$ cat config.mk
export PLATFORM = asap7
export DESIGN_NAME = game_control
export DESIGN_NICKNAME = d
export VERILOG_FILES = /design/src/rtl/game_control_pkg.sv /design/src/rtl/game_control_key_edge_detect.sv /design/src/rtl/game_control.sv
export SDC_FILE = /design/constraint.sdc
export NUM_CORES = 1
export LEC_CHECK = 0
export ABC_AREA = 1
export BUFFER_PORTS_ARGS = -buffer_cell BUFx2_ASAP7_75t_R
export CELL_PAD_IN_SITES_DETAIL_PLACEMENT = 0
export CELL_PAD_IN_SITES_GLOBAL_PLACEMENT = 1
export CORE_MARGIN = 3
export CORE_UTILIZATION = 29
export CORNER = TC
export DETAILED_ROUTE_END_ITERATION = 10
export GPL_TIMING_DRIVEN = 0
export PLACE_DENSITY_LB_ADDON = 0.1
export SETUP_SLACK_MARGIN = 40.0
export SLEW_MARGIN = 0
export SYNTH_ARGS = -nofsm -noshare
export SYNTH_HDL_FRONTEND = slang
export SYNTH_SLANG_ARGS = --single-unit
$ cat constraint.sdc
# times in ps, capacitances in fF
create_clock -name clk -period 405 [get_ports clk]
set_clock_uncertainty 20 [all_clocks]
set_input_delay 81 -clock clk [delete_from_list [all_inputs] [get_ports clk]]
set_output_delay 81 -clock clk [all_outputs]
set_load 1 [all_outputs]
$ cat src/rtl/game_control_pkg.sv
// Shared definitions for the Reversi game control FSM: state codes,
// cursor direction encoding, key bit positions and the wait-state predicate.
package game_control_pkg;

  localparam logic [3:0] S_RESET      = 4'd0;
  localparam logic [3:0] S_DRAW_BOARD = 4'd1;
  localparam logic [3:0] S_DRAW_INIT  = 4'd2;
  localparam logic [3:0] S_HIGHLIGHT  = 4'd3;
  localparam logic [3:0] S_IDLE       = 4'd4;
  localparam logic [3:0] S_MOVE       = 4'd5;
  localparam logic [3:0] S_CHECK      = 4'd6;
  localparam logic [3:0] S_PLACE      = 4'd7;
  localparam logic [3:0] S_FLIP       = 4'd8;
  localparam logic [3:0] S_SCORE      = 4'd9;
  localparam logic [3:0] S_TURN       = 4'd10;
  localparam logic [3:0] S_HAS_CUR    = 4'd11;
  localparam logic [3:0] S_HAS_OPP    = 4'd12;
  localparam logic [3:0] S_REMOVE_HL  = 4'd13;
  localparam logic [3:0] S_GAME_OVER  = 4'd14;

  localparam logic [1:0] DIR_RIGHT = 2'd0;
  localparam logic [1:0] DIR_LEFT  = 2'd1;
  localparam logic [1:0] DIR_UP    = 2'd2;
  localparam logic [1:0] DIR_DOWN  = 2'd3;

  // Bit positions inside the 5-bit key vector.
  localparam int unsigned KEY_ENTER = 0;
  localparam int unsigned KEY_RIGHT = 1;
  localparam int unsigned KEY_LEFT  = 2;
  localparam int unsigned KEY_UP    = 3;
  localparam int unsigned KEY_DOWN  = 4;

  // States that hold their enable until the datapath answers with go.
  function automatic logic isWaitState(input logic [3:0] s);
    return s inside {S_DRAW_BOARD, S_DRAW_INIT, S_HIGHLIGHT, S_CHECK, S_PLACE,
                     S_FLIP, S_SCORE, S_HAS_CUR, S_HAS_OPP, S_REMOVE_HL};
  endfunction

endpackage

$ cat src/rtl/game_control_key_edge_detect.sv
// Push-button press detector: registers the key levels and produces a
// registered one-cycle event on each rising level.
module key_edge_detect (
  input  logic       clk,
  input  logic       resetn,
  input  logic [4:0] keys,
  output logic [4:0] keyLevel,
  output logic [4:0] keyEvent
);

  // Level history and rising-edge events, both cleared by reset.
  always_ff @(posedge clk) begin
    if (!resetn) begin
      keyLevel <= '0;
      keyEvent <= '0;
    end else begin
      keyLevel <= keys;
      keyEvent <= keys & ~keyLevel;
    end
  end

endmodule

$ cat src/rtl/game_control.sv
// Reversi game control FSM: sequences datapath enables one at a time over
// the enable/go handshake and turns key presses into cursor/placement flow.
// Optional watchdog on every go-wait state: define GAME_CONTROL_TIMEOUT_EN.
module game_control
  import game_control_pkg::*;
#(
  parameter int unsigned TIMEOUT_CYCLES = 65536
) (
  input  logic       clk,
  input  logic       resetn,
  input  logic       key_enter,
  input  logic       key_right,
  input  logic       key_left,
  input  logic       key_up,
  input  logic       key_down,
  input  logic       go,
  input  logic       valid_move,
  input  logic       has_turn,
  output logic       write_en,
  output logic       draw_board_en,
  output logic       draw_initial_pieces_en,
  output logic       move_highlight_en,
  output logic       check_valid_move_en,
  output logic       place_en,
  output logic       flip_en,
  output logic       score_manager_en,
  output logic       determine_has_turn_en,
  output logic       turn_manager_en,
  output logic       remove_highlight_en,
  output logic       move_right_en,
  output logic       move_left_en,
  output logic       move_up_en,
  output logic       move_down_en,
  output logic       determine_current,
  output logic       determine_opponent,
  output logic       new_game,
  output logic       game_over,
  output logic       timeout_err,
  output logic [3:0] state_o
);

  logic [3:0] state, nextState;
  logic [1:0] dir, nextDir;
  logic       newGame;
  logic [4:0] keyEvent;
  logic [4:0] unusedKeyLevel;
  logic       goEff, validEff, hasEff;

  key_edge_detect keyEdge (
    .clk      (clk),
    .resetn   (resetn),
    .keys     ({key_down, key_up, key_left, key_right, key_enter}),
    .keyLevel (unusedKeyLevel),
    .keyEvent (keyEvent)
  );

`ifdef GAME_CONTROL_TIMEOUT_EN
  localparam int unsigned CNT_W = $clog2(TIMEOUT_CYCLES) + 1;
  logic [CNT_W-1:0] waitCnt;
  logic             tmo;
  logic             timeoutErr;

  // A wait state that has already spent TIMEOUT_CYCLES-1 cycles advances on
  // this edge, so the watchdog trips after exactly TIMEOUT_CYCLES cycles.
  assign tmo      = isWaitState(state) && (waitCnt == CNT_W'(TIMEOUT_CYCLES - 1));
  assign goEff    = go | tmo;
  assign validEff = valid_move & ~tmo;
  assign hasEff   = has_turn & ~tmo;
  assign timeout_err = timeoutErr;

  // Per-state wait counter, restarted on every state change.
  always_ff @(posedge clk) begin
    if (!resetn) begin
      waitCnt <= '0;
    end else if (nextState != state) begin
      waitCnt <= '0;
    end else if (isWaitState(state)) begin
      waitCnt <= waitCnt + CNT_W'(1);
    end
  end

  // Sticky watchdog flag, cleared only by reset.
  always_ff @(posedge clk) begin
    if (!resetn) begin
      timeoutErr <= 1'b0;
    end else if (tmo) begin
      timeoutErr <= 1'b1;
    end
  end
`else
  logic unusedCfg;
  assign unusedCfg   = ^TIMEOUT_CYCLES;
  assign goEff       = go;
  assign validEff    = valid_move;
  assign hasEff      = has_turn;
  assign timeout_err = 1'b0;
`endif

  // State, latched direction and the restart pulse.
  always_ff @(posedge clk) begin
    if (!resetn) begin
      state   <= S_RESET;
      dir     <= DIR_RIGHT;
      newGame <= 1'b0;
    end else begin
      state   <= nextState;
      dir     <= nextDir;
      newGame <= (state == S_GAME_OVER) && keyEvent[KEY_ENTER];
    end
  end

  // Next-state logic; key events only matter in IDLE and GAME_OVER.
  always_comb begin
    nextState = state;
    nextDir   = dir;
    case (state)
      S_RESET:      nextState = S_DRAW_BOARD;
      S_DRAW_BOARD: if (goEff) nextState = S_DRAW_INIT;
      S_DRAW_INIT:  if (goEff) nextState = S_HIGHLIGHT;
      S_HIGHLIGHT:  if (goEff) nextState = S_IDLE;
      S_IDLE: begin
        if (keyEvent[KEY_ENTER]) begin
          nextState = S_CHECK;
        end else if (keyEvent[KEY_RIGHT]) begin
          nextState = S_MOVE;
          nextDir   = DIR_RIGHT;
        end else if (keyEvent[KEY_LEFT]) begin
          nextState = S_MOVE;
          nextDir   = DIR_LEFT;
        end else if (keyEvent[KEY_UP]) begin
          nextState = S_MOVE;
          nextDir   = DIR_UP;
        end else if (keyEvent[KEY_DOWN]) begin
          nextState = S_MOVE;
          nextDir   = DIR_DOWN;
        end
      end
      S_MOVE:       nextState = S_HIGHLIGHT;
      S_CHECK:      if (goEff) nextState = validEff ? S_PLACE : S_IDLE;
      S_PLACE:      if (goEff) nextState = S_FLIP;
      S_FLIP:       if (goEff) nextState = S_SCORE;
      S_SCORE:      if (goEff) nextState = S_TURN;
      S_TURN:       nextState = S_HAS_CUR;
      S_HAS_CUR:    if (goEff) nextState = hasEff ? S_HIGHLIGHT : S_HAS_OPP;
      S_HAS_OPP:    if (goEff) nextState = hasEff ? S_TURN : S_REMOVE_HL;
      S_REMOVE_HL:  if (goEff) nextState = S_GAME_OVER;
      S_GAME_OVER:  if (keyEvent[KEY_ENTER]) nextState = S_DRAW_BOARD;
      default:      nextState = S_RESET;
    endcase
  end

  // Moore output decode from the state register.
  always_comb begin
    write_en               = 1'b0;
    draw_board_en          = 1'b0;
    draw_initial_pieces_en = 1'b0;
    move_highlight_en      = 1'b0;
    check_valid_move_en    = 1'b0;
    place_en               = 1'b0;
    flip_en                = 1'b0;
    score_manager_en       = 1'b0;
    determine_has_turn_en  = 1'b0;
    turn_manager_en        = 1'b0;
    remove_highlight_en    = 1'b0;
    move_right_en          = 1'b0;
    move_left_en           = 1'b0;
    move_up_en             = 1'b0;
    move_down_en           = 1'b0;
    determine_current      = 1'b0;
    determine_opponent     = 1'b0;
    game_over              = 1'b0;
    case (state)
      S_DRAW_BOARD: begin draw_board_en = 1'b1;          write_en = 1'b1; end
      S_DRAW_INIT:  begin draw_initial_pieces_en = 1'b1; write_en = 1'b1; end
      S_HIGHLIGHT:  begin move_highlight_en = 1'b1;      write_en = 1'b1; end
      S_MOVE: begin
        case (dir)
          DIR_RIGHT: move_right_en = 1'b1;
          DIR_LEFT:  move_left_en  = 1'b1;
          DIR_UP:    move_up_en    = 1'b1;
          default:   move_down_en  = 1'b1;
        endcase
      end
      S_CHECK:      check_valid_move_en = 1'b1;
      S_PLACE:      begin place_en = 1'b1; write_en = 1'b1; end
      S_FLIP:       begin flip_en  = 1'b1; write_en = 1'b1; end
      S_SCORE:      score_manager_en = 1'b1;
      S_TURN:       turn_manager_en  = 1'b1;
      S_HAS_CUR:    begin determine_has_turn_en = 1'b1; determine_current  = 1'b1; end
      S_HAS_OPP:    begin determine_has_turn_en = 1'b1; determine_opponent = 1'b1; end
      S_REMOVE_HL:  begin remove_highlight_en = 1'b1; write_en = 1'b1; end
      S_GAME_OVER:  game_over = 1'b1;
      default: ;
    endcase
  end

  assign new_game = newGame;
  assign state_o  = state;

endmodule

$ cat asap7_excerpts/config.mk
# Some lines of asap7/config.mk
# A value set with ?= is a default, which the design's own settings replace.
export DONT_USE_CELLS          = *x1p*_ASAP7* *xp*_ASAP7*
export DONT_USE_CELLS          += SDF* ICG*
export PLACE_DENSITY ?= 0.60
export MIN_ROUTING_LAYER       ?= M2
export MIN_CLK_ROUTING_LAYER   ?= M4
export MAX_ROUTING_LAYER       ?= M7
$ cat asap7_excerpts/tech.lef
# Some lines of asap7/lef/asap7_tech_1x_201209.lef
LAYER M1
  TYPE ROUTING ;
  DIRECTION VERTICAL ;
  PITCH 0.036 ;
  WIDTH 0.018 ;
END M1
LAYER M2
  TYPE ROUTING ;
  DIRECTION HORIZONTAL ;
  WIDTH 0.018 ;
  PITCH 0.045 0.036 ;
END M2
LAYER M3
  TYPE ROUTING ;
  DIRECTION VERTICAL ;
  PITCH 0.036 ;
  WIDTH 0.018 ;
END M3
LAYER M4
  TYPE ROUTING ;
  DIRECTION HORIZONTAL ;
  PITCH 0.048 ;
  WIDTH 0.024 ;
END M4
LAYER M5
  TYPE ROUTING ;
  DIRECTION VERTICAL ;
  PITCH 0.048 ;
  WIDTH 0.024 ;
END M5
LAYER M6
  TYPE ROUTING ;
  DIRECTION HORIZONTAL ;
  PITCH 0.064 ;
  WIDTH 0.032 ;
END M6
LAYER M7
  TYPE ROUTING ;
  DIRECTION VERTICAL ;
  PITCH 0.064 ;
  WIDTH 0.032 ;
  TYPE ROUTING ;
  DIRECTION VERTICAL ;
END M7
# Some lines of asap7/lef/asap7sc7p5t_28_R_1x_220121a.lef
SITE asap7sc7p5t
  CLASS CORE ;
  SIZE 0.054 BY 0.270 ;
END asap7sc7p5t
$ cat asap7_excerpts/setRC.tcl
# Some lines of asap7/setRC.tcl
# Resistance in kohm and capacitance in fF, per um of wire. Final timing uses extracted values instead.
set_layer_rc -layer M2 -resistance 4.62311E-02 -capacitance 1.84542E-01
set_layer_rc -layer M3 -resistance 3.63251E-02 -capacitance 1.53955E-01
set_layer_rc -layer M4 -resistance 2.03083E-02 -capacitance 1.89434E-01
set_layer_rc -layer M5 -resistance 1.93005E-02 -capacitance 1.71593E-01
set_layer_rc -layer M6 -resistance 1.18619E-02 -capacitance 1.76146E-01
set_layer_rc -layer M7 -resistance 1.25311E-02 -capacitance 1.47030E-01
set_wire_rc -signal -resistance 3.23151E-02 -capacitance 1.73323E-01
set_wire_rc -clock -resistance 5.13971E-02 -capacitance 1.44549E-01
$ cat asap7_excerpts/cells.lib
/* Parts of the Liberty data used for synthesis and timing (excerpt, values as in the source). It
   holds, for a selection of cell families, the type with the most instances after synthesis of run
   1. It also covers part of the worst setup path after layout of run 1. Some of that path's arcs
   have their delay table, with only the index points near the path's slews and loads. Further
   tables are examples, with their first few index points only. Units and nominal conditions, the
   same in each file, are given once. Other cells, attributes and tables are omitted. */
/* asap7/lib/NLDM/asap7sc7p5t_INVBUF_RVT_TT_nldm_220122.lib.gz */
library (asap7sc7p5t_INVBUF_RVT_TT_nldm_211120) {
  delay_model : table_lookup;
  capacitive_load_unit (1,ff);
  leakage_power_unit : "1pW";
  time_unit : "1ps";
  voltage_unit : "1V";
  nom_temperature : 25;
  nom_voltage : 0.7;
  operating_conditions (PVT_0P7V_25C) {
    process : 1;
    temperature : 25;
    voltage : 0.7;
  }
  lu_table_template (delay_template_7x7_x1) {
    variable_1 : input_net_transition;
    variable_2 : total_output_net_capacitance;
  }
  cell (BUFx2_ASAP7_75t_R) {
    area : 0.0729;
    pin (Y) {
      direction : output;
      function : "A";
      timing () {
        related_pin : "A";
        timing_sense : positive_unate;
        timing_type : combinational;
        cell_fall (delay_template_7x7_x1) {
          index_1 ("10, 20");
          index_2 ("1.44, 2.88, 5.76");
          values ( \
            "20.1543, 23.2247, 28.4881", \
            "23.8343, 26.8191, 32.0155" \
          );
        }
      }
    }
    pin (A) {
      direction : input;
      capacitance : 0.534279;
    }
  }
  cell (INVx1_ASAP7_75t_R) {
    area : 0.04374;
    leakage_power () {
      value : 51.1588;
    }
    pin (Y) {
      direction : output;
      function : "!A";
    }
    pin (A) {
      direction : input;
      capacitance : 0.619928;
    }
  }
  cell (INVx4_ASAP7_75t_R) {
    area : 0.08748;
    pin (Y) {
      direction : output;
      function : "!A";
      timing () {
        related_pin : "A";
        timing_sense : negative_unate;
        timing_type : combinational;
        cell_fall (delay_template_7x7_x1) {
          index_1 ("10, 20, 40");
          index_2 ("5.76, 11.52");
          values ( \
            "9.92727, 14.6436", \
            "13.0611, 18.2537", \
            "17.405, 24.3913" \
          );
        }
      }
    }
    pin (A) {
      direction : input;
      capacitance : 2.33645;
    }
  }
}
/* asap7/lib/NLDM/asap7sc7p5t_SEQ_RVT_TT_nldm_220123.lib */
library (asap7sc7p5t_SEQ_RVT_TT_nldm_220123) {
  lu_table_template (delay_template_7x7) {
    variable_1 : input_net_transition;
    variable_2 : total_output_net_capacitance;
  }
  power_lut_template (passive_power_template_7x1) {
    variable_1 : input_transition_time;
  }
  cell (DFFHQNx1_ASAP7_75t_R) {
    area : 0.2916;
    leakage_power () {
      value : 229.737;
    }
    pin (QN) {
      direction : output;
      function : "IQN";
      timing () {
        related_pin : "CLK";
        timing_sense : non_unate;
        timing_type : rising_edge;
        cell_rise (delay_template_7x7) {
          index_1 ("20, 40");
          index_2 ("0.72, 1.44");
          values ( \
            "51.8696, 56.7494", \
            "57.2704, 62.1524" \
          );
        }
      }
    }
    pin (CLK) {
      direction : input;
      capacitance : 0.474736;
      internal_power () {
        when : "(!D * !QN)";
        fall_power (passive_power_template_7x1) {
          index_1 ("5, 10");
          values ( \
            "0.573837, 0.570405" \
          );
        }
      }
    }
    pin (D) {
      direction : input;
      capacitance : 0.558822;
    }
    ff (IQN,IQNN) {
      clocked_on : "CLK";
      next_state : "!D";
    }
  }
}
/* asap7/lib/NLDM/asap7sc7p5t_SIMPLE_RVT_TT_nldm_211120.lib.gz */
library (asap7sc7p5t_SIMPLE_RVT_TT_nldm_211120) {
  lu_table_template (delay_template_7x7_x1) {
    variable_1 : input_net_transition;
    variable_2 : total_output_net_capacitance;
  }
  power_lut_template (power_template_7x7_x1) {
    variable_1 : input_transition_time;
    variable_2 : total_output_net_capacitance;
  }
  cell (AND3x1_ASAP7_75t_R) {
    area : 0.08748;
    leakage_power () {
      value : 100.76;
    }
    pin (Y) {
      direction : output;
      function : "(A * B * C)";
    }
    pin (A) {
      direction : input;
      capacitance : 0.589755;
    }
    pin (B) {
      direction : input;
      capacitance : 0.553015;
    }
    pin (C) {
      direction : input;
      capacitance : 0.55229;
    }
  }
  cell (NAND2x1_ASAP7_75t_R) {
    area : 0.08748;
    leakage_power () {
      value : 91.2355;
    }
    pin (Y) {
      direction : output;
      function : "(!A) + (!B)";
      internal_power () {
        related_pin : "B";
        rise_power (power_template_7x7_x1) {
          index_1 ("5, 10, 20");
          index_2 ("0.72, 1.44, 2.88");
          values ( \
            "0.193895, 0.201608, 0.207855", \
            "0.186267, 0.19231, 0.1993", \
            "0.178721, 0.183319, 0.190284" \
          );
        }
      }
    }
    pin (A) {
      direction : input;
      capacitance : 0.990183;
    }
    pin (B) {
      direction : input;
      capacitance : 0.990331;
    }
  }
  cell (NOR2x1_ASAP7_75t_R) {
    area : 0.08748;
    leakage_power () {
      value : 82.0628;
    }
    pin (Y) {
      direction : output;
      function : "(!A * !B)";
    }
    pin (A) {
      direction : input;
      capacitance : 1.00136;
    }
    pin (B) {
      direction : input;
      capacitance : 1.01718;
    }
  }
  cell (OR4x1_ASAP7_75t_R) {
    area : 0.10206;
    pin (Y) {
      direction : output;
      function : "(A) + (B) + (C) + (D)";
      timing () {
        related_pin : "C";
        timing_sense : positive_unate;
        timing_type : combinational;
        cell_fall (delay_template_7x7_x1) {
          index_1 ("20, 40");
          index_2 ("0.72, 1.44, 2.88");
          values ( \
            "39.0437, 43.1296, 49.7185", \
            "42.902, 46.9748, 53.553" \
          );
        }
      }
    }
    pin (A) {
      direction : input;
      capacitance : 0.596175;
    }
    pin (B) {
      direction : input;
      capacitance : 0.551855;
    }
    pin (C) {
      direction : input;
      capacitance : 0.547777;
    }
    pin (D) {
      direction : input;
      capacitance : 0.567232;
    }
  }
}
After elaboration in Yosys (flattened, before gate mapping):

Index checks and enable logic that the tools add are counted.

* $add $sub $neg: 0
* multipliers: 0
* div/mod/pow operators: 0
* $lt $le $gt $ge: 0
* equality and inequality tests: 28
* shifts and indexed selects: 0
* muxes and demuxes: 46
* bitwise operators: 3
* reduce and logical (&&, ||, !) cells: 9

Operators by type and width (number)
* $mux 4: 17
* $pmux 4 s15: 1
* $eq 4x4->1 const B: 7
* $mux 1: 22
* $ne 2x2->1 const B: 10
* $eq 4x3->1 const B: 4
* $reduce_and 12->1: 1
* $mux 2: 5
* $eq 4x2->1 const B: 2
* $ne 6x1->1 const B: 1
* $reduce_or 6->1: 1
* $and 5x5->5: 1
* $not 5->5: 1
* $eq 4x1->1 const B: 1
* $logic_not 4->1: 1
* $reduce_bool 4->1: 1
* $mux 3: 1
* $reduce_and 3->1: 1
* $reduce_or 3->1: 1
* $eq 2x1->1 const B: 1
* $eq 2x2->1 const B: 1
* $logic_not 2->1: 1
* $ne 2x1->1 const B: 1
* $reduce_or 2->1: 1
* 2 further kinds: 2

* flip-flop bits (word level): 17
* bits in latches: 0
* bits in writable memories: 0
* bits in read-only memories: 0
* input bits: 10
* word-level logic and storage cells: 91
* memories kept: 0

Logic depth before layout (Yosys ltp):

Gate-level depths: netlist of run 1.

* word-level depth: 6
* mapped depth: 10

Hierarchy:

Synthesis of run 1 repeated with hierarchy kept, for this count alone.

* cells, all modules: 156
* area total of the unflattened synthesis: 19.552 um^2

By module, submodules not included
* game_control: instances 1, cells each 120, area an instance 14.901 um^2, sequential area each 2.041 um^2
* key_edge_detect: instances 1, cells each 36, area an instance 4.651 um^2, sequential area each 2.916 um^2

Worst setup path before layout of run 1:

OpenSTA, ideal clock, no wires.

* path kind: register to output
* from: register state[1] (netlist: state_o[1])
* to: output write_en
* arrival: 193.6 ps
* slack: 110.4 ps
* cell stages (with the launch flop): 5
* path buffers: 1
* path through: DFFHQNx1 > BUFx12f > NAND2x1 > NOR2x1 > OR4x1

* word-level cells in the longest chain between the ends: 3
* elaborated cells between the ends (all ways): 8
* classes of those cells: eq/ne (6); mux (1); reduce/logical (1)

Ends and longest elaborated chain
* start, declared: line game_control.sv:42 `logic [3:0] state, nextState;`
* start signal, assigned: line game_control.sv:106 `state <= nextState;`
* $eq 4x4->1, or another cell as far along: line game_control.sv:172 `case (state)`
* $reduce_or 6->1 (no source line) *
* $mux 1 *: line game_control.sv:172
* end, declared: line game_control.sv:19 `output logic write_en,`

Every way passes the cells marked *; elsewhere a longest branch is shown, timed or not.

Worst setup path in the final report of run 1:

* from: register state[0] (netlist: state_o[0])
* to: output write_en

Same word-level chain as after synthesis.

The excerpt's cells in the synthesized netlist of run 1:

Instances and area
* NAND2x1: number 24, area of all instances 2.100 um^2
* NOR2x1: number 18, area of all instances 1.575 um^2
* DFFHQNx1: number 17, area of all instances 4.957 um^2
* INVx1: number 16, area of all instances 0.700 um^2
* AND3x1: number 15, area of all instances 1.312 um^2
* INVx4: number 3, area of all instances 0.262 um^2
* BUFx2: number 2, area of all instances 0.146 um^2
* OR4x1: number 1, area of all instances 0.102 um^2
* other types (18): number 47, area of all instances 5.774 um^2
* all cells: number 143, area of all instances 16.927 um^2

Slew, load and delay along the final worst setup path of run 1:

Extracted parasitics: loads include the wires, and delays are computed at the effective capacitance, not at the whole load.

* path kind: register to output
* clock arrival at the launching flip-flop: 45.5 ps

Arc by arc
* DFFHQNx1: pins CLK -> QN, edges rise -> rise, input wire delay 0.0 ps, slew at the input 33.0 ps, load capacitance 1.22 fF, arc delay 58.8 ps, output arrival 104.3 ps
* BUFx6f: pins A -> Y, edges rise -> rise, input wire delay 0.0 ps, slew at the input 22.5 ps, load capacitance 10.29 fF, arc delay 25.2 ps, output arrival 129.6 ps
* INVx4: pins A -> Y, edges rise -> fall, input wire delay 1.8 ps, slew at the input 21.6 ps, load capacitance 6.21 fF, arc delay 13.5 ps, output arrival 144.8 ps
* NAND2x2: pins A -> Y, edges fall -> rise, input wire delay 0.9 ps, slew at the input 16.4 ps, load capacitance 4.68 fF, arc delay 20.8 ps, output arrival 166.5 ps
* NOR2x1: pins A -> Y, edges rise -> fall, input wire delay 0.8 ps, slew at the input 28.6 ps, load capacitance 2.33 fF, arc delay 22.0 ps, output arrival 189.3 ps
* OR4x1: pins C -> Y, edges fall -> fall, input wire delay 0.2 ps, slew at the input 24.7 ps, load capacitance 0.71 fF, arc delay 39.9 ps, output arrival 229.4 ps
* BUFx2: pins A -> Y, edges fall -> fall, input wire delay 0.1 ps, slew at the input 13.7 ps, load capacitance 1.52 fF, arc delay 21.6 ps, output arrival 251.1 ps

* arrival: 251.3 ps
* required time: 304.0 ps
* slack: 52.7 ps

==> results of run 1 <==
## cells in the final DEF, fill, tap and decap left out, drive strengths merged
master	Yosys	routed
BUF	6	58
NOR2	20	20
AND2	8	8
NOR3	2	2
AO21	2	2
DFFHQN	17	17
AOI211	2	2
AOI21	7	7
NAND3	1	1
AND3	15	15
NAND2	28	28
OAI21	6	6
OA21	2	2
TIELO	1	1
INV	21	21
OR4	1	1
OR3	1	1
OAI22	1	1
OA211	2	2
## sequential cells by signal (all words and copies together), names as in the netlist
signal	cells
new_game	1
keyEdge.keyEvent	5
dir	2
keyEdge.keyLevel	5
state_o	4
## Yosys cell counts
library cell  count  area, µm²
NAND2x1          24       2.10
NOR2x1           18       1.57
DFFHQNx1         17       4.96
INVx1            16      0.700
AND3x1           15       1.31
AND2x2            8      0.700
AOI21x1           7      0.816
OAI21x1           6      0.700
NAND2x2           4      0.583
BUFx6f            3      0.437
INVx4             3      0.262
AO21x1            2      0.175
AOI211x1          2      0.350
BUFx2             2      0.146
NOR2x2            2      0.292
NOR3x1            2      0.321
OA211x2           2      0.233
OA21x2            2      0.204
BUFx12f           1      0.262
INVx11            1      0.190
INVx3             1     0.0729
NAND3x1           1      0.160
OAI22x1           1      0.146
OR3x1             1     0.0875
OR4x1             1      0.102
TIELOx1           1     0.0437
## metal layers
| layer | share of wire | wire length (µm) |
|---|---|---|
| M2 | 0.41 | 166 |
| M4 | 0.094 | 38 |
| M7 | 0 | 0 |
| M3 | 0.40 | 164 |
| M5 | 0.091 | 37 |
| M6 | 0 | 0 |
## stage by stage
stage / utilization / setup slack [ps] / instances
global route: 0.419 / 39.3 / 249
finish: 0.419 / 52.7 / 249
global placement: 0.375 / 77.9 / 229
detailed placement: 0.375 / 76.1 / 229
CTS: 0.395 / 41.7 / 235
floorplan: - / 110 / 143
## power by group
part / total, µW / internal, µW / switching (µW)
Clock: 48.9 / 32.1 / 16.8
Sequential: 59.7 / 57.1 / 2.53
Combinational: 148 / 66.9 / 81.2
Total: 257 / 156 / 101
## worst max path at each step
stage                     cells past startpoint  slack, ps  endpoint
after global placement                        5         78  write_en
after floorplan                               4        110  write_en
after global routing                          7         39  write_en
after detailed placement                      5         76  write_en
final                                         6         53  write_en
after CTS                                     7         42  write_en
## timing repair
item	4_1_cts	5_1_grt
setup buffers	2	14
pin swaps	2	4
setup endpoints to repair	5	1
hold buffers	0	0
resized for setup	4	3
## logic make-up after synthesis
kind of cell           count (synthesis)  share of synthesized area
AO/OA/AOI/OAI                         22                      0.155
buffers and inverters                 27                      0.122
other                                  1                    0.00258
flip-flops                            17                      0.293
AND/OR/NAND/NOR                       76                      0.427
## area by class of cell
| cell class | count | area, µm² |
|---|---|---|
| Buffer | 6 | 0.816 |
| Clock buffer | 4 | 0.656 |
| Fill cell | 311 | 32.3 |
| Inverter | 21 | 1.22 |
| Multi-Input combinational cell | 98 | 10.2 |
| Sequential cell | 17 | 4.96 |
| Tap cell | 54 | 1.57 |
| Tie cell | 1 | 0.0437 |
| Timing Repair Buffer | 48 | 3.78 |
==> flow_metrics.tcl, run 1 <==
set metrics [dict create \
    core_area_um2 55.5 \
    cts_tree "done" \
    m3_usage 0.0436 \
    cp.required_ps 304 \
    nets 206 \
    syn-num-nets 153 \
    setup.worst_path.end_class "output port" \
    hold_ws_ps 26.7 \
    slowest_stage "DFFHQNx1" \
    busiest_layer "M2" \
    worstHoldPathCells 1 \
    crit_type "reg2out" \
    min_period_over_period 0.870 \
    start_kind "flop" \
    clk_pin_slew_ps 33 \
    drt_iter0_markers 48 \
    syn-instance-count 143 \
    crit_start "state_o[0]" \
    grt_pass1_wl_um 605 \
    place_area_um2 20.8 \
    ioPinCount 34 \
    layout-drive-gt1-share 0.441 \
    r2r_cells 11 \
    htree_levels 1 \
    wl_um 406 \
    grt_max_degree 12 \
    final_max_slew_viol_count 0 \
    min_period_ps 352 \
    cts_buffer_depth 2 \
    synth-seq-area-share 0.293 \
    drc_errors 0 \
    cp_top_family "simple AND/OR/NAND/NOR gates" \
    p_total_uw 257 \
    place_hpwl_um 348 \
    avgViaCountPerCell 5.07 \
    ir_worst_vdd_uv 1940 \
    synth.avg_cell_area_um2 0.118 \
    reg2reg_slack_ps 94 \
    synth_area_um2 16.9 \
    use_m2 0.0560 \
    synth-seq-cells 17 \
    insertion_delay_ps 46 \
    io_buffers 32 \
    r2r_end "state_o[1]" \
    cts_made_buffers 3 \
    cap_violations 0 \
    power_density_nw_per_um2 11000 \
    slew_headroom 0.799 \
    cp_num_buf_inv 3 \
    final_area_um2 23.3 \
    path_cells "BUFx6f > INVx4 > NAND2x2 > NOR2x1 > OR4x1 > BUFx2" \
    holdPathEnd "keyEdge.keyEvent[1]" \
    outcome "finished clean" \
    place_congestion 0.523 \
    clock-sinks 17 \
    ant_nets 0 \
    p_leak_uw 0.0241 \
    die_h_um 13.6 \
    area_growth_pct 37.4 \
    setup_viol 0 \
    ys_warn_count 1 \
    fin_setup_tns_ps 0 \
    reg2reg_from "state_o[1]" \
    start_util 0.305 \
    worstHoldPathType "reg2reg" \
    gr-total-overflow 0 \
    yosys.cell_types.count 26 \
    wl_per_cell_um 1.63 \
    grt_util_all_layers 0.0263 \
    slowest_delay_ps 59 \
    fp-row-count 27 \
    die-area_um2 186 \
    rsz0062_at_grt "false" \
    antenna_cells 0 \
    cp_max_fo 6 \
    die_w_um 13.6 \
    grtUsagem4 0.0167 \
    max_freq_ghz 2.84 \
    grt_pass1_vias 1199 \
    tightest_slew_ps 64.3 \
    vias 1263 \
    min-delay-start "keyEdge.keyLevel[1]" \
    first_pass_iters 4 \
    crit_arrival_ps 251 \
    finalHoldViolCount 0 \
    root_buffer "BUFx2" \
]
No activity file was read; power rests on OpenSTA's default activity.
==> inputs of run 2 (changes only) <==
Settings changed: CORE_ASPECT_RATIO from default to 1.5.
==> run 2 against run 1 <==
Against the previous run:
- non-clock buffer count down 12
- total power decreased by 16%
- sequential cell count is the same
- clock-buffer cell count stayed put
- routed wire length up 0.25%
- via count shrank 2.1%
- critical endpoint unchanged
- largest cell class unchanged
==> flow_metrics.tcl, run 2 (synthesized netlist as in run 1, its figures left out) <==
set metrics [dict create \
    outcome "finished clean" \
    ctsHoldBuffers 0 \
    min_period_over_period 0.880 \
    setup_viol 0 \
    start_kind "flop" \
    drt_iter0_markers 11 \
    cap_violations 0 \
    grt_util_all_layers 0.0266 \
    grt_max_degree 11 \
    final_cell_mix "38 x BUFx2, 23 x NAND2x1, 17 x DFFHQNx1" \
    fin_setup_tns_ps 0 \
    htree_levels 1 \
    final_cells 249 \
    grt_pass1_vias 1246 \
    core_area_um2 55.3 \
    die-area_um2 188 \
    final_core_util 0.399 \
    io_buffers 32 \
    wl_um 407 \
    slew_headroom 0.799 \
    path_cells "BUFx6f > INVx4 > NAND2x2 > NOR2x2 > OR4x1 > BUFx2" \
    worstHoldPathType "reg2reg" \
    power_density_nw_per_um2 9740 \
    crit_type "reg2out" \
    antenna_cells 0 \
    root_buffer "BUFx2" \
    crit_arrival_ps 255 \
    vias 1236 \
    min_period_ps 356 \
    multi_input_area_um2 10.1 \
    cp.required_ps 304 \
    final_max_slew_viol_count 0 \
    gr-total-overflow 0 \
    grt_pass1_wl_um 615 \
    p_total_uw 215 \
    drc_errors 0 \
    p_leak_uw 0.0212 \
    setup.worst_path.end_class "output port" \
    rsz0062_at_grt "false" \
    clock-sinks 17 \
    nFillCells 304 \
    clk_pin_slew_ps 29 \
    cts_made_buffers 3 \
    cp_max_fo 7 \
    ant_nets 0 \
    die_h_um 15.4 \
    fp-row-count 33 \
    nets 194 \
    avgViaCountPerCell 4.96 \
    slowest_stage "DFFHQNx1" \
    slowest_delay_ps 58 \
    place_hpwl_um 364 \
    die_w_um 12.2 \
    regArea_um2 4.96 \
    max_freq_ghz 2.81 \
    area_growth_pct 30.5 \
    place_congestion 0.485 \
    ir_worst_vdd_uv 2140 \
    first_pass_iters 2 \
    layout-drive-gt1-share 0.404 \
    ioPinCount 34 \
    wl_per_cell_um 1.63 \
    layout_commonest_cell "BUFx2" \
    insertion_delay_ps 44 \
    start_util 0.306 \
    place_inst 241 \
    tightest_slew_ps 64.4 \
    cts_tree "done" \
    finalHoldViolCount 0 \
    cts_buffer_depth 2 \
]
==> run 2: layer usage <==
metal	vias up	global-route usage	wire, µm
M6	0	0	0
M5	0	0.00912	18
M4	20	0.0195	51
M1	527	-	-
M3	61	0.0609	212
M2	628	0.0394	125
M7	-	0	0
==> run 2: where the power goes <==
part	leakage, µW	total (µW)	internal (µW)	switching [µW]
Sequential	0.00382	59.7	57.2	2.51
Clock	0.000273	25.1	10.1	15.0
Combinational	0.0171	130	53.3	76.9
Total	0.0212	215	121	94.5
==> run 2: worst paths after layout <==
path	startpoint	end	slack, ps	cells after the start
min reg2reg	keyEdge.keyLevel[3]	keyEdge.keyEvent[3]	27	1
max	state_o[0]	write_en	49	6
max reg2reg	state_o[1]	state_o[3]	111	8
min	keyEdge.keyLevel[3]	keyEdge.keyEvent[3]	27	1
==> run 2: what timing repair did <==
action / CTS / global route
resized for setup: 2 / 4
endpoints found under the setup margin: 1 / 1
pin swaps: 0 / 4
setup buffers: 0 / 4
==> run 2: worst max-delay path, delay by kind of cell, from the launching register on <==
| kind | cells | cell delay (ps) |
|---|---|---|
| buffers and inverters | 3 | 60 |
| DFF | 1 | 58 |
| and+or+nand+nor | 3 | 89 |
==> run 2: cell type report <==
cell class              instances  share of cell area
inverters                      21              0.0554
well taps                      66              0.0871
repair buffers                 36               0.121
multi-input cells              98               0.459
plain buffers                   6              0.0370
clock buffers                   4              0.0132
tie cells                       1             0.00198
flip-flops and latches         17               0.224
==> run 2: metrics by stage <==
step	hold slack (ps)	setup slack, ps	instance area, µm²
CTS	27.2	41.5	21.6
floorplan	28.3	110	16.9
global route	27.2	40.4	22.1
finish	27.2	48.6	22.1
detailed placement	29.5	77.7	21.2
global placement	29.2	78.0	21.2
==> inputs of run 3 (changes only) <==
Settings changed: GPL_TIMING_DRIVEN 0 to default.
==> run 3 against run 2 <==
Against the previous run:
- setup slack got worse by 0.97 ps
- non-clock buffer count is 11 higher
- combinational power grew 13%
- sequential cell count unchanged
- die area did not move
- worst hold slack got worse by 2.2 ps
- sequential power increased by 11%
- critical path type unchanged
- largest cell class unchanged
==> flow_metrics.tcl, run 3 (synthesized netlist as in run 1, its figures left out) <==
set metrics [dict create \
    rsz0062_at_grt "true" \
    place_congestion 0.487 \
    final_max_slew_viol_count 0 \
    wl_um 429 \
    die-area_um2 188 \
    power_frac_clock 0.105 \
    seq_power_share 0.277 \
    nFillCells 318 \
    final_cell_mix "36 x BUFx2, 22 x NAND2x1, 15 x INVx1, 15 x AND3x1, 14 x BUFx3" \
    reg2reg_from "state_o[3]" \
    p_leak_uw 0.0238 \
    place_hpwl_um 369 \
    fin_setup_tns_ps 0 \
    die_w_um 12.2 \
    slew_headroom 0.793 \
    first_pass_iters 4 \
    p_sw_uw 101 \
    wl_per_cell_um 1.65 \
    layout_commonest_cell "BUFx2" \
    finalHoldViolCount 0 \
    min_period_over_period 0.882 \
    worstHoldPathCells 1 \
    io_buffers 32 \
    antenna_cells 0 \
    start_util 0.306 \
    grt_util_all_layers 0.0281 \
    worstHoldPathType "reg2reg" \
    insertion_delay_ps 44 \
    cp.required_ps 304 \
    crit_arrival_ps 256 \
    root_buffer "BUFx2" \
    ioPinCount 34 \
    setup.worst_path.end_class "output port" \
    hold_ws_ps 25.0 \
    ant_nets 0 \
    gr-total-overflow 0 \
    nets 205 \
    p_int_uw 137 \
    vias 1271 \
    cts_buffer_depth 2 \
    cp_max_fo 7 \
    clock-sinks 17 \
    grt_pass1_wl_um 652 \
    r2r_cells 9 \
    power_density_nw_per_um2 10200 \
    avgViaCountPerCell 4.89 \
    die_h_um 15.4 \
    swShare 0.425 \
    crit_type "reg2out" \
    cts_tree "done" \
    drt_iter0_markers 4 \
    fp-row-count 33 \
    min_period_ps 357 \
    setup_viol 0 \
    core_area_um2 55.3 \
    grt_pass1_vias 1315 \
    outcome "finished clean" \
    max_freq_ghz 2.80 \
    p_comb_frac 0.618 \
    start_kind "flop" \
    crit_start "state_o[1]" \
    area_growth_pct 38.0 \
    htree_levels 1 \
    clk_pin_slew_ps 29 \
    grt_max_degree 15 \
    layout-drive-gt1-share 0.474 \
    cap_violations 0 \
    drc_errors 0 \
    ir_worst_vdd_uv 1490 \
    min-delay-start "keyEdge.keyLevel[3]" \
    cts_made_buffers 3 \
    tightest_slew_ps 66.3 \
]
==> run 3: cell types whose count changed in the layout (fill, tap and decap cells not counted), moves of 2 or more <==
cell	previous run	this run
BUFx3	4	14
BUFx6f	3	7
DFFHQNx1	17	13
DFFHQNx2	0	4
BUFx2	38	36
==> run 3: layout make-up <==
class,count,area [µm²],share of cell area
well taps,66,1.92,0.0824
multi-input cells,98,10.3,0.439
tie cells,1,0.0437,0.00187
repair buffers,53,4.58,0.196
flip-flops and latches,17,5.02,0.215
clock buffers,4,0.292,0.0125
inverters,21,1.24,0.0531
==> run 3: layer usage <==
| layer | vias up | track usage | wire length [µm] |
|---|---|---|---|
| M2 | 649 | 0.0419 | 131 |
| M7 | - | 0 | 0 |
| M6 | 0 | 0 | 0 |
| M5 | 0 | 0.00934 | 20 |
| M4 | 19 | 0.0180 | 46 |
| M3 | 54 | 0.0663 | 231 |
| M1 | 549 | - | - |
==> run 3: power groups by stage <==
stage	clock [µW]	sequential, µW	combinational, µW
5_1_grt	27.4	66.5	154
3_5_place_dp	0	69.9	108
6_report	24.9	66.0	147
3_3_place_gp	0	69.8	109
2_1_floorplan	0	62.3	102
4_1_cts	26.1	65.4	132
==> run 3: final timing paths <==
check	end	slack [ps]
setup / recovery	write_en	48
hold reg to reg	keyEdge.keyEvent[3]	25
setup reg to reg	state_o[2]	79
hold / removal	keyEdge.keyEvent[3]	25
==> run 3: what timing repair did <==
| action | in CTS | in global routing |
|---|---|---|
| pin swaps | 1 | 5 |
| endpoints found under the setup margin | 7 | 5 |
| resized for setup | 10 | 6 |
| setup buffers | 13 | 7 |
| hold buffers | 0 | 0 |
==> run 3: critical path, stage by stage (launching register included) <==
cell and delay (ps):
DFFHQNx2 78, BUFx6f 27, NAND2x2 24, AOI21x1 21, OR4x1 39, BUFx2 21
==> run 3: stage by stage <==
step	instance area [µm²]	worst slack, ps	utilization	power [µW]	instances
2_1_floorplan	16.9	110	-	165	143
3_3_place_gp	20.4	61.5	0.369	179	236
3_5_place_dp	20.4	59.2	0.369	178	236
4_1_cts	22.4	41.2	0.405	224	253
5_1_grt	23.4	36.2	0.422	248	260
6_report	23.4	47.6	0.422	238	260
